$ cat config.mk
export PLATFORM = ihp-sg13g2
export DESIGN_NAME = tune_sequencer
export DESIGN_NICKNAME = d
export VERILOG_FILES = /design/src/rtl/tune_sequencer.sv
export SDC_FILE = /design/constraint.sdc
export NUM_CORES = 1
export LEC_CHECK = 0
export ABC_CLOCK_PERIOD_IN_PS = 3000
export BUFFER_PORTS_ARGS = -buffer_cell sg13g2_buf_4
export CAP_MARGIN = 20
export CORE_MARGIN = 25
export CORE_UTILIZATION = 60
export CTS_CLUSTER_SIZE = 8
export DETAILED_ROUTE_END_ITERATION = 16
export GPL_TIMING_DRIVEN = 1
export HOLD_SLACK_MARGIN = 0.08
export PLACE_DENSITY_LB_ADDON = 0.15
export SYNTH_ARGS = -nofsm -noshare
export SYNTH_HDL_FRONTEND = slang
export SYNTH_SLANG_ARGS = --single-unit
$ cat constraint.sdc
create_clock -name clk -period 3 [get_ports clk]
set_clock_uncertainty 0.2 [all_clocks]
set_input_delay 0.45 -clock clk [delete_from_list [all_inputs] [get_ports clk]]
set_output_delay 0.45 -clock clk [all_outputs]
set_load 0.02 [all_outputs]
$ cat src/rtl/tune_sequencer.sv
// Plays a fixed 16-entry tune into the piano: each entry sounds for its beat count, then a short forced hush.
// Start/stop come from debounced pulses; the loop level decides wrap versus finish after entry 15.
`timescale 1ns/1ps
module tune_sequencer #(
  parameter int TICKS_PER_BEAT = 25_000_000,
  parameter int GAP_TICKS      = 1_000_000
) (
  input  logic       clk,
  input  logic       rst,
  input  logic       play,
  input  logic       stop,
  input  logic       loop,
  output logic [3:0] note,
  output logic       hush,
  output logic       busy,
  output logic [3:0] idx
);

  localparam int MAX_TICKS = (TICKS_PER_BEAT > GAP_TICKS) ? TICKS_PER_BEAT : GAP_TICKS;
  localparam int TW        = (MAX_TICKS > 1) ? $clog2(MAX_TICKS) : 1;
  localparam logic [TW-1:0] BEAT_LAST = TW'(TICKS_PER_BEAT - 1);
  localparam logic [TW-1:0] GAP_LAST  = TW'(GAP_TICKS - 1);

  typedef enum logic [1:0] {
    S_IDLE  = 2'd0,
    S_SOUND = 2'd1,
    S_GAP   = 2'd2
  } state_t;

  state_t        state_q, state_d;
  logic [3:0]    idx_q, idx_d;
  logic [TW-1:0] tick_q, tick_d;
  logic [2:0]    beat_q, beat_d;
  logic [3:0]    note_q, note_d;
  logic          hush_q, hush_d;
  logic          busy_q, busy_d;
  logic          sound_end_s;
  logic          gap_end_s;

  function automatic logic [2:0] entry_beats(input logic [3:0] i);
    return {1'b0, i[1:0]} + 3'd1;
  endfunction

  // Entries 7 and 15 are rests: the only indices whose low three bits are all ones.
  function automatic logic entry_rest(input logic [3:0] i);
    return (i[2:0] == 3'b111);
  endfunction

  assign sound_end_s = (tick_q == BEAT_LAST) && ((beat_q + 3'd1) == entry_beats(idx_q));
  assign gap_end_s   = (tick_q == GAP_LAST);

  // State, index and counter registers.
  always_ff @(posedge clk or posedge rst) begin
    if (rst) begin
      state_q <= S_IDLE;
      idx_q   <= 4'd0;
      tick_q  <= '0;
      beat_q  <= 3'd0;
      note_q  <= 4'd0;
      hush_q  <= 1'b1;
      busy_q  <= 1'b0;
    end else begin
      state_q <= state_d;
      idx_q   <= idx_d;
      tick_q  <= tick_d;
      beat_q  <= beat_d;
      note_q  <= note_d;
      hush_q  <= hush_d;
      busy_q  <= busy_d;
    end
  end

  // Next state, index and counters; stop overrides everything.
  always_comb begin
    state_d = state_q;
    idx_d   = idx_q;
    tick_d  = '0;
    beat_d  = 3'd0;
    if (stop) begin
      state_d = S_IDLE;
      idx_d   = 4'd0;
    end else begin
      case (state_q)
        S_IDLE: begin
          idx_d = 4'd0;
          if (play) begin
            state_d = S_SOUND;
          end else begin
            state_d = S_IDLE;
          end
        end
        S_SOUND: begin
          if (sound_end_s) begin
            state_d = S_GAP;
          end else if (tick_q == BEAT_LAST) begin
            beat_d = beat_q + 3'd1;
          end else begin
            tick_d = tick_q + TW'(1);
            beat_d = beat_q;
          end
        end
        S_GAP: begin
          if (!gap_end_s) begin
            tick_d = tick_q + TW'(1);
          end else if (idx_q != 4'd15) begin
            state_d = S_SOUND;
            idx_d   = idx_q + 4'd1;
          end else if (loop) begin
            state_d = S_SOUND;
            idx_d   = 4'd0;
          end else begin
            state_d = S_IDLE;
            idx_d   = 4'd0;
          end
        end
        default: begin
          state_d = S_IDLE;
          idx_d   = 4'd0;
        end
      endcase
    end
  end

  // Output values are derived from the upcoming state so they change on the same edge as it.
  always_comb begin
    note_d = 4'd0;
    hush_d = 1'b1;
    busy_d = 1'b0;
    case (state_d)
      S_IDLE: begin
        note_d = 4'd0;
        hush_d = 1'b1;
        busy_d = 1'b0;
      end
      S_SOUND: begin
        note_d = idx_d;
        hush_d = entry_rest(idx_d);
        busy_d = 1'b1;
      end
      S_GAP: begin
        note_d = note_q;
        hush_d = 1'b1;
        busy_d = 1'b1;
      end
      default: begin
        note_d = 4'd0;
        hush_d = 1'b1;
        busy_d = 1'b0;
      end
    endcase
  end

  assign note = note_q;
  assign hush = hush_q;
  assign busy = busy_q;
  assign idx  = idx_q;

endmodule

==> results.sh, run 1 <==
export IMPL_outcome="completed"
export IMPL_hp_class="reg -> reg"
export IMPL_p_per_area_nw_per_um2=232
export IMPL_worst_pin_slew_ps=380
export IMPL_end_kind="flop"
export IMPL_path_cells="nor4_1 -> nand3_1 -> nor4_1 -> a221oi_1 -> o21ai_1 -> o21ai_1"
export IMPL_relSlewSlack_pct=84.9
export IMPL_cts_clk_slew_worst_paths_ps=40
export IMPL_worstSkewPairLatency_ps=230
export IMPL_num_tap_cells=0
export IMPL_placed_area_um2=4050
export IMPL_insertedDiodeCount=0
export IMPL_yosys_top_cells_count="41 x nor2_1, 40 x dfrbpq_1, 16 x xor2_1, 14 x nand4_1, 14 x o21ai_1"
export IMPL_gp_congestion=0.481
export IMPL_ys_warn_count=1
export IMPL_cts_resized_gates=0
export IMPL_final_min_clock_period_ps=1940
export IMPL_ctsHoldBuffers=0
export IMPL_avgViaCountPerCell=6.49
export IMPL_layout_nets=265
export IMPL_final_layout_size_suffix_gt1_share_pct=10.5
export IMPL_cp_arrival_ps=1840
export IMPL_syn_nets=235
export IMPL_rows=20
export IMPL_setup_tns_ps=0
export IMPL_grt_pass1_vias=1747
export IMPL_firstDrtPassIters=4
export IMPL_path_max_fanout=8
export IMPL_yosysSeqAreaShare_pct=51.3
export IMPL_vias=1675
export IMPL_p_leak_nw=128
export IMPL_die_y_um=130
export IMPL_synth_flop_cell="dfrbpq_1"
export IMPL_wire_per_inst_um=23.2
export IMPL_fin_cells=258
export IMPL_timing_worst_setup_path_type="reg -> reg"
export IMPL_port_buffers=14
export IMPL_cts_tree="built"
export IMPL_critPathTopFamily="simple AND/OR/NAND/NOR gates"
export IMPL_crit_slowest_cell="nor4_1"
export IMPL_cp_data_required_time_ps=2900
export IMPL_synthCells=230
export IMPL_fmaxAchievable_mhz=516
export IMPL_hold_ws_ps=95.7
export IMPL_postCtsSetupRepairBufs=0
export IMPL_numPlacedInstances=249
export IMPL_final_hold_violation_count=0
export IMPL_yosysTopAreaCell="dfrbpq_1"
export IMPL_drv_fanout=0
export IMPL_hold_depth=2
export IMPL_avgSynthCellArea_um2=16.6
export IMPL_numClockSinks=40
export IMPL_dp_final_hpwl_um=4600
export IMPL_cts_inserted_buffers=9
export IMPL_cp_start_kind="flop"
export IMPL_grt_max_degree=9
export IMPL_ant_nets=0
export IMPL_grt_pass1_wl_um=10200
export IMPL_fin_util_pct=69.8
export IMPL_post_route_drc_count=0
export IMPL_grtUsageTotal_pct=5.26
export IMPL_drtIter0Drc=66
export IMPL_ir_drop_uv=3060
export IMPL_critical_path_buf_inv_count=0
export IMPL_setup_violations=0
export IMPL_ios=15
export IMPL_synthDistinctLibCells=27
export IMPL_area_growth_pct=9.40
export IMPL_synth_area_top_cells="dfrbpq_1 51%, nor2_1 7.8%, xor2_1 6.1%"
export IMPL_yosys_register_bits=40
export IMPL_drv_slew=0
export IMPL_antenna_found_initial=0
export IMPL_clockBufferDepth=2
export IMPL_timing_max_cap_violations=0
export IMPL_start_util_pct=63.8
export IMPL_syn_area_um2=3820
export IMPL_die_area_um2=16900
export IMPL_die_width_um=130
export IMPL_rsz0062_at_grt="no"
export IMPL_fp_coreArea_um2=5990
export IMPL_overflow=0
export IMPL_period_share_pct=64.6
export IMPL_crit_cells=6
export IMPL_h_tree_depth=3
export IMPL_synth_top_cell_area_share_pct=51.3
export IMPL_wl_um=5990
export IMPL_synth_most_common_cell="nor2_1"
export IMPL_design_area_um2=4180
export IMPL_slowest_delay_ps=370
export IMPL_cts_root_buf="buf_4"
export IMPL_r2r_worst_path_cells=6
## area by class of cell
class	count	area, µm²
sequential	40	1960
fill	297	1810
multi-input combinational	171	1740
timing repair buffer	25	283
clock buffer	9	131
inverter	13	70.8
## per-stage QoR
stage / power [mW] / setup WS (ps)
after floorplan: 0.749 / 1420
after global placement: 0.761 / 1170
after detailed placement: 0.761 / 1100
after CTS: 0.978 / 1060
after global routing: 1.00 / 872
final: 0.972 / 1060
## cells in the final DEF (no fill, tap or decap), types with 3 or more instances in the layout
cell,instances
a21oi_1,6
and2_1,7
and3_1,4
buf_1,11
buf_4,23
dfrbpq_1,40
inv_1,13
mux2_1,3
nand2_1,12
nand3_1,6
nand4_1,14
nor2_1,41
nor2b_1,8
nor3_1,8
nor4_1,6
o21ai_1,14
or4_1,3
xnor2_1,11
xor2_1,16
## sequential cells by signal, indices dropped and copies added (netlist names)
name     cells
beat_q       3
idx          4
tick_q      25
note         4
busy         1
hush         1
state_q      2
## power breakdown
| group | internal (mW) | total [mW] | switching, mW |
|---|---|---|---|
| combinational | 0.00925 | 0.0279 | 0.0187 |
| sequential | 0.723 | 0.725 | 0.00178 |
| clock | 0.110 | 0.219 | 0.109 |
| total | 0.842 | 0.972 | 0.129 |
## routing by layer
metal | wire length [µm] | global-route usage [%] | vias to the layer above
Metal1 | - | - | 874
Metal2 | 2880 | 12.0 | 763
Metal3 | 2950 | 9.14 | 36
Metal4 | 142 | 0.212 | 2
Metal5 | 13 | 0 | -
## worst min-delay path, cell delays in order (launching register included)
cell      delay [ps]
dfrbpq_1         190
o21ai_1           40
nand2_1           40
## cell families (layout without fill, tap and decap cells)
| logic type | after synthesis | in the layout | share of synthesized area [%] |
|---|---|---|---|
| AND/OR/NAND/NOR | 117 | 117 | 27.6 |
| flip-flops | 40 | 40 | 51.3 |
| XOR/XNOR | 27 | 27 | 10.3 |
| AO/OA/AOI/OAI | 24 | 24 | 6.17 |
| buffers and inverters | 19 | 47 | 3.27 |
| multiplexers | 3 | 3 | 1.42 |
## final timing paths
path | slack, ps | end | from
max | 1060 | note[0] | tick_q[15]
min | 100 | note[2] | note[2]
max reg2reg | 1060 | note[0] | tick_q[15]
min reg2reg | 100 | note[2] | note[2]
max in group asynchronous | 1580 | tick_q[2] | rst
min in group asynchronous | 310 | hush | rst
No activity file was read; power rests on OpenSTA's default activity.
==> run 2: changes to the inputs <==
--- a/config.mk
+++ b/config.mk
@@ -5,11 +5,11 @@
 export SDC_FILE = /design/constraint.sdc
 export NUM_CORES = 1
 export LEC_CHECK = 0
-export ABC_CLOCK_PERIOD_IN_PS = 3000
+export ABC_CLOCK_PERIOD_IN_PS = 1760
 export BUFFER_PORTS_ARGS = -buffer_cell sg13g2_buf_4
 export CAP_MARGIN = 20
 export CORE_MARGIN = 25
-export CORE_UTILIZATION = 60
+export CORE_UTILIZATION = 54
 export CTS_CLUSTER_SIZE = 8
 export DETAILED_ROUTE_END_ITERATION = 16
 export GPL_TIMING_DRIVEN = 1
==> constraint.sdc (replaced) <==
create_clock -name clk -period 1.76 [get_ports clk]
set_clock_uncertainty 0.2 [all_clocks]
set_input_delay 0.264 -clock clk [delete_from_list [all_inputs] [get_ports clk]]
set_output_delay 0.264 -clock clk [all_outputs]
set_load 0.02 [all_outputs]
==> run 2 against run 1 <==
Fmax up 16%. Sequential cell count unchanged. Core utilization down 3.4 points. Largest power group unchanged. Clock power up 75%. Worst setup slack worse by 970 ps. Highest routed layer unchanged. Die area up 6.8%. Global-route usage up 0.11 points. Sequential power up 71%. Cell area up 5.4%. Clock-buffer cell count unchanged. Via count up 3.3%.
==> results.sh, run 2 (synthesis gave the netlist of run 1 again) <==
export IMPL_outcome="completed"
export IMPL_cts_inserted_buffers=9
export IMPL_area_growth_pct=15.3
export IMPL_dp_final_hpwl_um=4980
export IMPL_path_cells="and4_2 -> nand2_2 -> or4_1 -> buf_1 -> or4_1 -> a21oi_1"
export IMPL_setup_slack_ps=95.1
export IMPL_avgViaCountPerCell=6.18
export IMPL_period_share_pct=94.6
export IMPL_gp_congestion=0.453
export IMPL_largest_reg_flops=25
export IMPL_ir_drop_uv=3400
export IMPL_overflow=0
export IMPL_ant_nets=0
export IMPL_numClockSinks=40
export IMPL_vias=1731
export IMPL_cp_start_kind="flop"
export IMPL_pre_cts_ws_ps=2.83
export IMPL_fmaxAchievable_mhz=601
export IMPL_grtUsageTotal_pct=5.37
export IMPL_final_layout_size_suffix_gt1_share_pct=13.9
export IMPL_ios=15
export IMPL_cts_tree="built"
export IMPL_drv_fanout=0
export IMPL_die_width_um=134
export IMPL_path_max_fanout=8
export IMPL_num_tap_cells=0
export IMPL_cts_root_buf="buf_4"
export IMPL_p_per_area_nw_per_um2=379
export IMPL_ctsHoldBuffers=0
export IMPL_firstDrtPassIters=4
export IMPL_grt_pass1_vias=1780
export IMPL_p_leak_nw=156
export IMPL_hp_class="reg -> reg"
export IMPL_die_y_um=134
export IMPL_drv_slew=0
export IMPL_layout_nets=287
export IMPL_setup_violations=0
export IMPL_fp_coreArea_um2=6630
export IMPL_h_tree_depth=3
export IMPL_timing_worst_setup_path_type="reg -> reg"
export IMPL_wl_metal2_um=3480
export IMPL_cp_data_required_time_ps=1660
export IMPL_wire_per_inst_um=23.6
export IMPL_post_route_drc_count=0
export IMPL_regMostFlops="tick_q"
export IMPL_crit_slowest_cell="or4_1"
export IMPL_rows=21
export IMPL_drtIter0Drc=92
export IMPL_slowest_delay_ps=270
export IMPL_finalPower_mw=1.67
export IMPL_worst_pin_slew_ps=286
export IMPL_worstSkewPairLatency_ps=220
export IMPL_final_cell_mix="40 x nor2_1, 40 x dfrbpq_1, 26 x buf_1"
export IMPL_wl_um=6600
export IMPL_wl_metal4_um=234
export IMPL_final_min_clock_period_ps=1660
export IMPL_grt_pass1_wl_um=10700
export IMPL_fill_cells=345
export IMPL_port_buffers=14
export IMPL_final_hold_violation_count=0
export IMPL_rsz0062_at_grt="no"
export IMPL_relSlewSlack_pct=88.6
export IMPL_timing_max_cap_violations=0
export IMPL_insertedDiodeCount=0
export IMPL_start_util_pct=57.7
export IMPL_die_area_um2=18000
export IMPL_cp_arrival_ps=1560
export IMPL_setup_tns_ps=0
export IMPL_antenna_found_initial=0
export IMPL_path_common_cell="or4_1"
export IMPL_grt_max_degree=9
export IMPL_clockBufferDepth=2
export IMPL_wl_metal3_um=2870
export IMPL_end_kind="flop"
export IMPL_cts_clk_slew_worst_paths_ps=40
[run 2: cell types whose count changed in the layout (fill, tap and decap cells not counted), sizes merged]
cell / previous run / this run
buf: 34 / 56
[run 2: cell type report]
type	instances	area, µm²	share of cell area [%]
inverter	13	70.8	1.61
sequential	40	1960	44.5
clock buffer	9	131	2.96
multi-input combinational	171	1780	40.3
timing repair buffer	47	470	10.7
[run 2: power breakdown]
part           switching (mW)  total [mW]  internal (mW)
logic                  0.0326      0.0529         0.0203
registers             0.00342        1.24           1.23
clock network           0.195       0.383          0.187
total                   0.231        1.67           1.44
[run 2: repair_timing]
item                                    4_1_cts  5_1_grt
setup buffers                                 3        2
hold endpoints to repair                      0        0
pin swaps                                     1        3
endpoints found under the setup margin        1       19
gates resized for setup                       0        6
[run 2: layer usage]
layer	vias up	global-route usage, %	share of wire [%]
Metal1	920	-	-
Metal2	772	13.6	53
Metal3	36	8.26	44
Metal4	3	0.232	3.5
Metal5	-	0	0.23
[run 2: path summary, 6_finish.rpt]
path                                 from    endpoint  slack (ps)  depth (start not counted)
worst max-delay path            tick_q[0]   beat_q[2]         100                          6
worst min-delay path              note[0]     note[0]         100                          2
worst max register to register  tick_q[0]   beat_q[2]         100                          6
worst min register to register    note[0]     note[0]         100                          2
max in group asynchronous             rst   beat_q[0]         820                          4
min in group asynchronous             rst  tick_q[24]         190                          2
[run 2: stage by stage]
step                      instances  cell area, µm²  utilization (%)  hold slack (ps)
after floorplan                 230            3820                -             80.9
after global placement          266            4190             63.3             90.5
after detailed placement        266            4190             63.3             91.6
after CTS                       278            4350             65.6              105
after global routing            280            4410             66.5              120
final                           280            4410             66.5              101
[run 2: critical path: cells and delay by family (launching register included)]
kind | cells | cell delay, ps
DFF | 1 | 240
buffers and inverters | 1 | 130
AOI/OAI and AO/OA | 1 | 70
and+or+nand+nor | 4 | 890
==> run 3: changes to the inputs <==
--- a/config.mk
+++ b/config.mk
@@ -9,7 +9,8 @@
 export BUFFER_PORTS_ARGS = -buffer_cell sg13g2_buf_4
 export CAP_MARGIN = 20
 export CORE_MARGIN = 25
-export CORE_UTILIZATION = 54
+export CORE_UTILIZATION = 55
+export CTS_BUF_LIST = sg13g2_buf_4 sg13g2_buf_8
 export CTS_CLUSTER_SIZE = 8
 export DETAILED_ROUTE_END_ITERATION = 16
 export GPL_TIMING_DRIVEN = 1
==> run 3 against run 2 <==
Final cell count fell by 1.8%. Sequential power barely moved. First-iteration DRC count fell by 17%. Total power fell by 0.33%. Critical path type unchanged.
==> results.sh, run 3 (synthesis gave the netlist of run 1 again) <==
export IMPL_outcome="completed"
export IMPL_pwr_share_seq_pct=74.2
export IMPL_h_tree_depth=3
export IMPL_clockBufferDepth=2
export IMPL_swShare_pct=13.7
export IMPL_ctsHoldBuffers=0
export IMPL_fill_cells=338
export IMPL_hold_ws_ps=99.8
export IMPL_fmaxAchievable_mhz=597
export IMPL_gp_congestion=0.480
export IMPL_ios=15
export IMPL_num_tap_cells=0
export IMPL_drtIter0Drc=76
export IMPL_rr_startpoint="tick_q[19]"
export IMPL_rows=21
export IMPL_hp_class="reg -> reg"
export IMPL_port_buffers=14
export IMPL_p_clk_share_pct=22.7
export IMPL_ant_nets=0
export IMPL_worst_pin_slew_ps=283
export IMPL_seq_area_um2=1960
export IMPL_drv_fanout=0
export IMPL_min_delay_start="note[2]"
export IMPL_area_growth_pct=13.6
export IMPL_ir_drop_uv=4260
export IMPL_layout_nets=282
export IMPL_cts_tree="built"
export IMPL_crit_start="tick_q[19]"
export IMPL_timing_max_cap_violations=0
export IMPL_p_leak_nw=156
export IMPL_r2r_worst_path_cells=7
export IMPL_overflow=0
export IMPL_period_share_pct=95.1
export IMPL_setup_violations=0
export IMPL_die_y_um=133
export IMPL_wl_um=6420
export IMPL_dp_final_hpwl_um=5020
export IMPL_start_util_pct=58.3
export IMPL_final_cell_mix="41 x nor2_1, 40 x dfrbpq_1, 24 x buf_1"
export IMPL_r2r_end="note[1]"
export IMPL_cts_inserted_buffers=9
export IMPL_die_width_um=133
export IMPL_vias=1732
export IMPL_grt_pass1_wl_um=10700
export IMPL_regMostFlops="tick_q"
export IMPL_r2r_slack_ps=90
export IMPL_numClockSinks=40
export IMPL_insertedDiodeCount=0
export IMPL_combPwrFrac_pct=3.1
export IMPL_grt_max_degree=9
export IMPL_switchingPower_uw=228
export IMPL_final_min_clock_period_ps=1670
export IMPL_avgViaCountPerCell=6.30
export IMPL_end_kind="flop"
export IMPL_die_area_um2=17800
export IMPL_cp_start_kind="flop"
export IMPL_min_to="note[2]"
export IMPL_worstSkewPairLatency_ps=220
export IMPL_grt_pass1_vias=1896
export IMPL_grtUsageTotal_pct=5.29
export IMPL_cp_data_required_time_ps=1650
export IMPL_antenna_found_initial=0
export IMPL_cts_clk_slew_worst_paths_ps=40
export IMPL_final_layout_size_suffix_gt1_share_pct=12.4
export IMPL_timing_worst_setup_path_type="reg -> reg"
export IMPL_internal_power_mw=1.44
export IMPL_setup_tns_ps=0
export IMPL_relSlewSlack_pct=88.7
export IMPL_largest_reg_flops=25
export IMPL_cts_root_buf="buf_4"
export IMPL_firstDrtPassIters=4
export IMPL_path_max_fanout=7
export IMPL_fin_cells=275
export IMPL_numPlacedInstances=265
export IMPL_finalPower_mw=1.67
export IMPL_fp_coreArea_um2=6550
export IMPL_rsz0062_at_grt="yes"
export IMPL_drv_slew=0
export IMPL_multi_input_area_um2=1770
export IMPL_p_per_area_nw_per_um2=384
export IMPL_hold_depth=2
export IMPL_post_route_drc_count=0
export IMPL_cp_arrival_ps=1570
export IMPL_wire_per_inst_um=23.3
export IMPL_final_hold_violation_count=0
export IMPL_mostFrequentLayoutCell="nor2_1"
-- run 3: changes by cell type in the layout (fill, tap and decap cells not counted), sizes merged --
| cell | change |
|---|---|
| buf | -5 |
-- run 3: power groups by stage --
stage	combinational [mW]	clock, mW	sequential [mW]
6_report	0.0517	0.378	1.24
5_1_grt	0.0574	0.432	1.23
4_1_cts	0.0514	0.392	1.24
3_5_place_dp	0.0511	0	1.25
3_3_place_gp	0.0512	0	1.25
2_1_floorplan	0.0263	0	1.25
-- run 3: through the flow --
step | utilization, % | instance area (µm²) | setup WS (ps)
floorplan | - | 3820 | 176
global placement | 63.7 | 4170 | 86.2
detailed placement | 63.7 | 4170 | 93.9
finish | 66.3 | 4340 | 85.9
CTS | 65.7 | 4300 | 77.6
global route | 66.3 | 4340 | -16.0
-- run 3: cell type report --
cell class	instances	area share, %
Inverter	13	1.63
Clock buffer	9	3.01
Multi-Input combinational cell	171	40.7
Timing Repair Buffer	42	9.53
Sequential cell	40	45.1
-- run 3: worst max path at each step --
stage | endpoint | depth (start not counted)
2_1_floorplan | tick_q[24] | 7
3_3_place_gp | note[3] | 6
3_5_place_dp | note[1] | 7
4_1_cts | note[1] | 6
5_1_grt | note[0] | 8
6_report | note[1] | 7
-- run 3: layer usage --
metal	wire (µm)	track usage [%]	vias to the layer above	share of wire (%)
Metal5	0	0	-	0
Metal4	223	0.312	0	3.5
Metal3	3150	9.44	40	49
Metal2	3040	11.6	785	47
Metal1	-	-	907	-
-- run 3: repair_timing --
item	4_1_cts	5_1_grt
setup buffers	0	1
resized for setup	0	3
endpoints found under the setup margin	0	7
-- run 3: critical path, stage by stage, from the launching register on --
cell and delay [ps]:
dfrbpq_1 230, and4_1 280, nand4_1 210, nor3_2 160, and3_1 170, o21ai_1 90, buf_2 110, o21ai_1 90
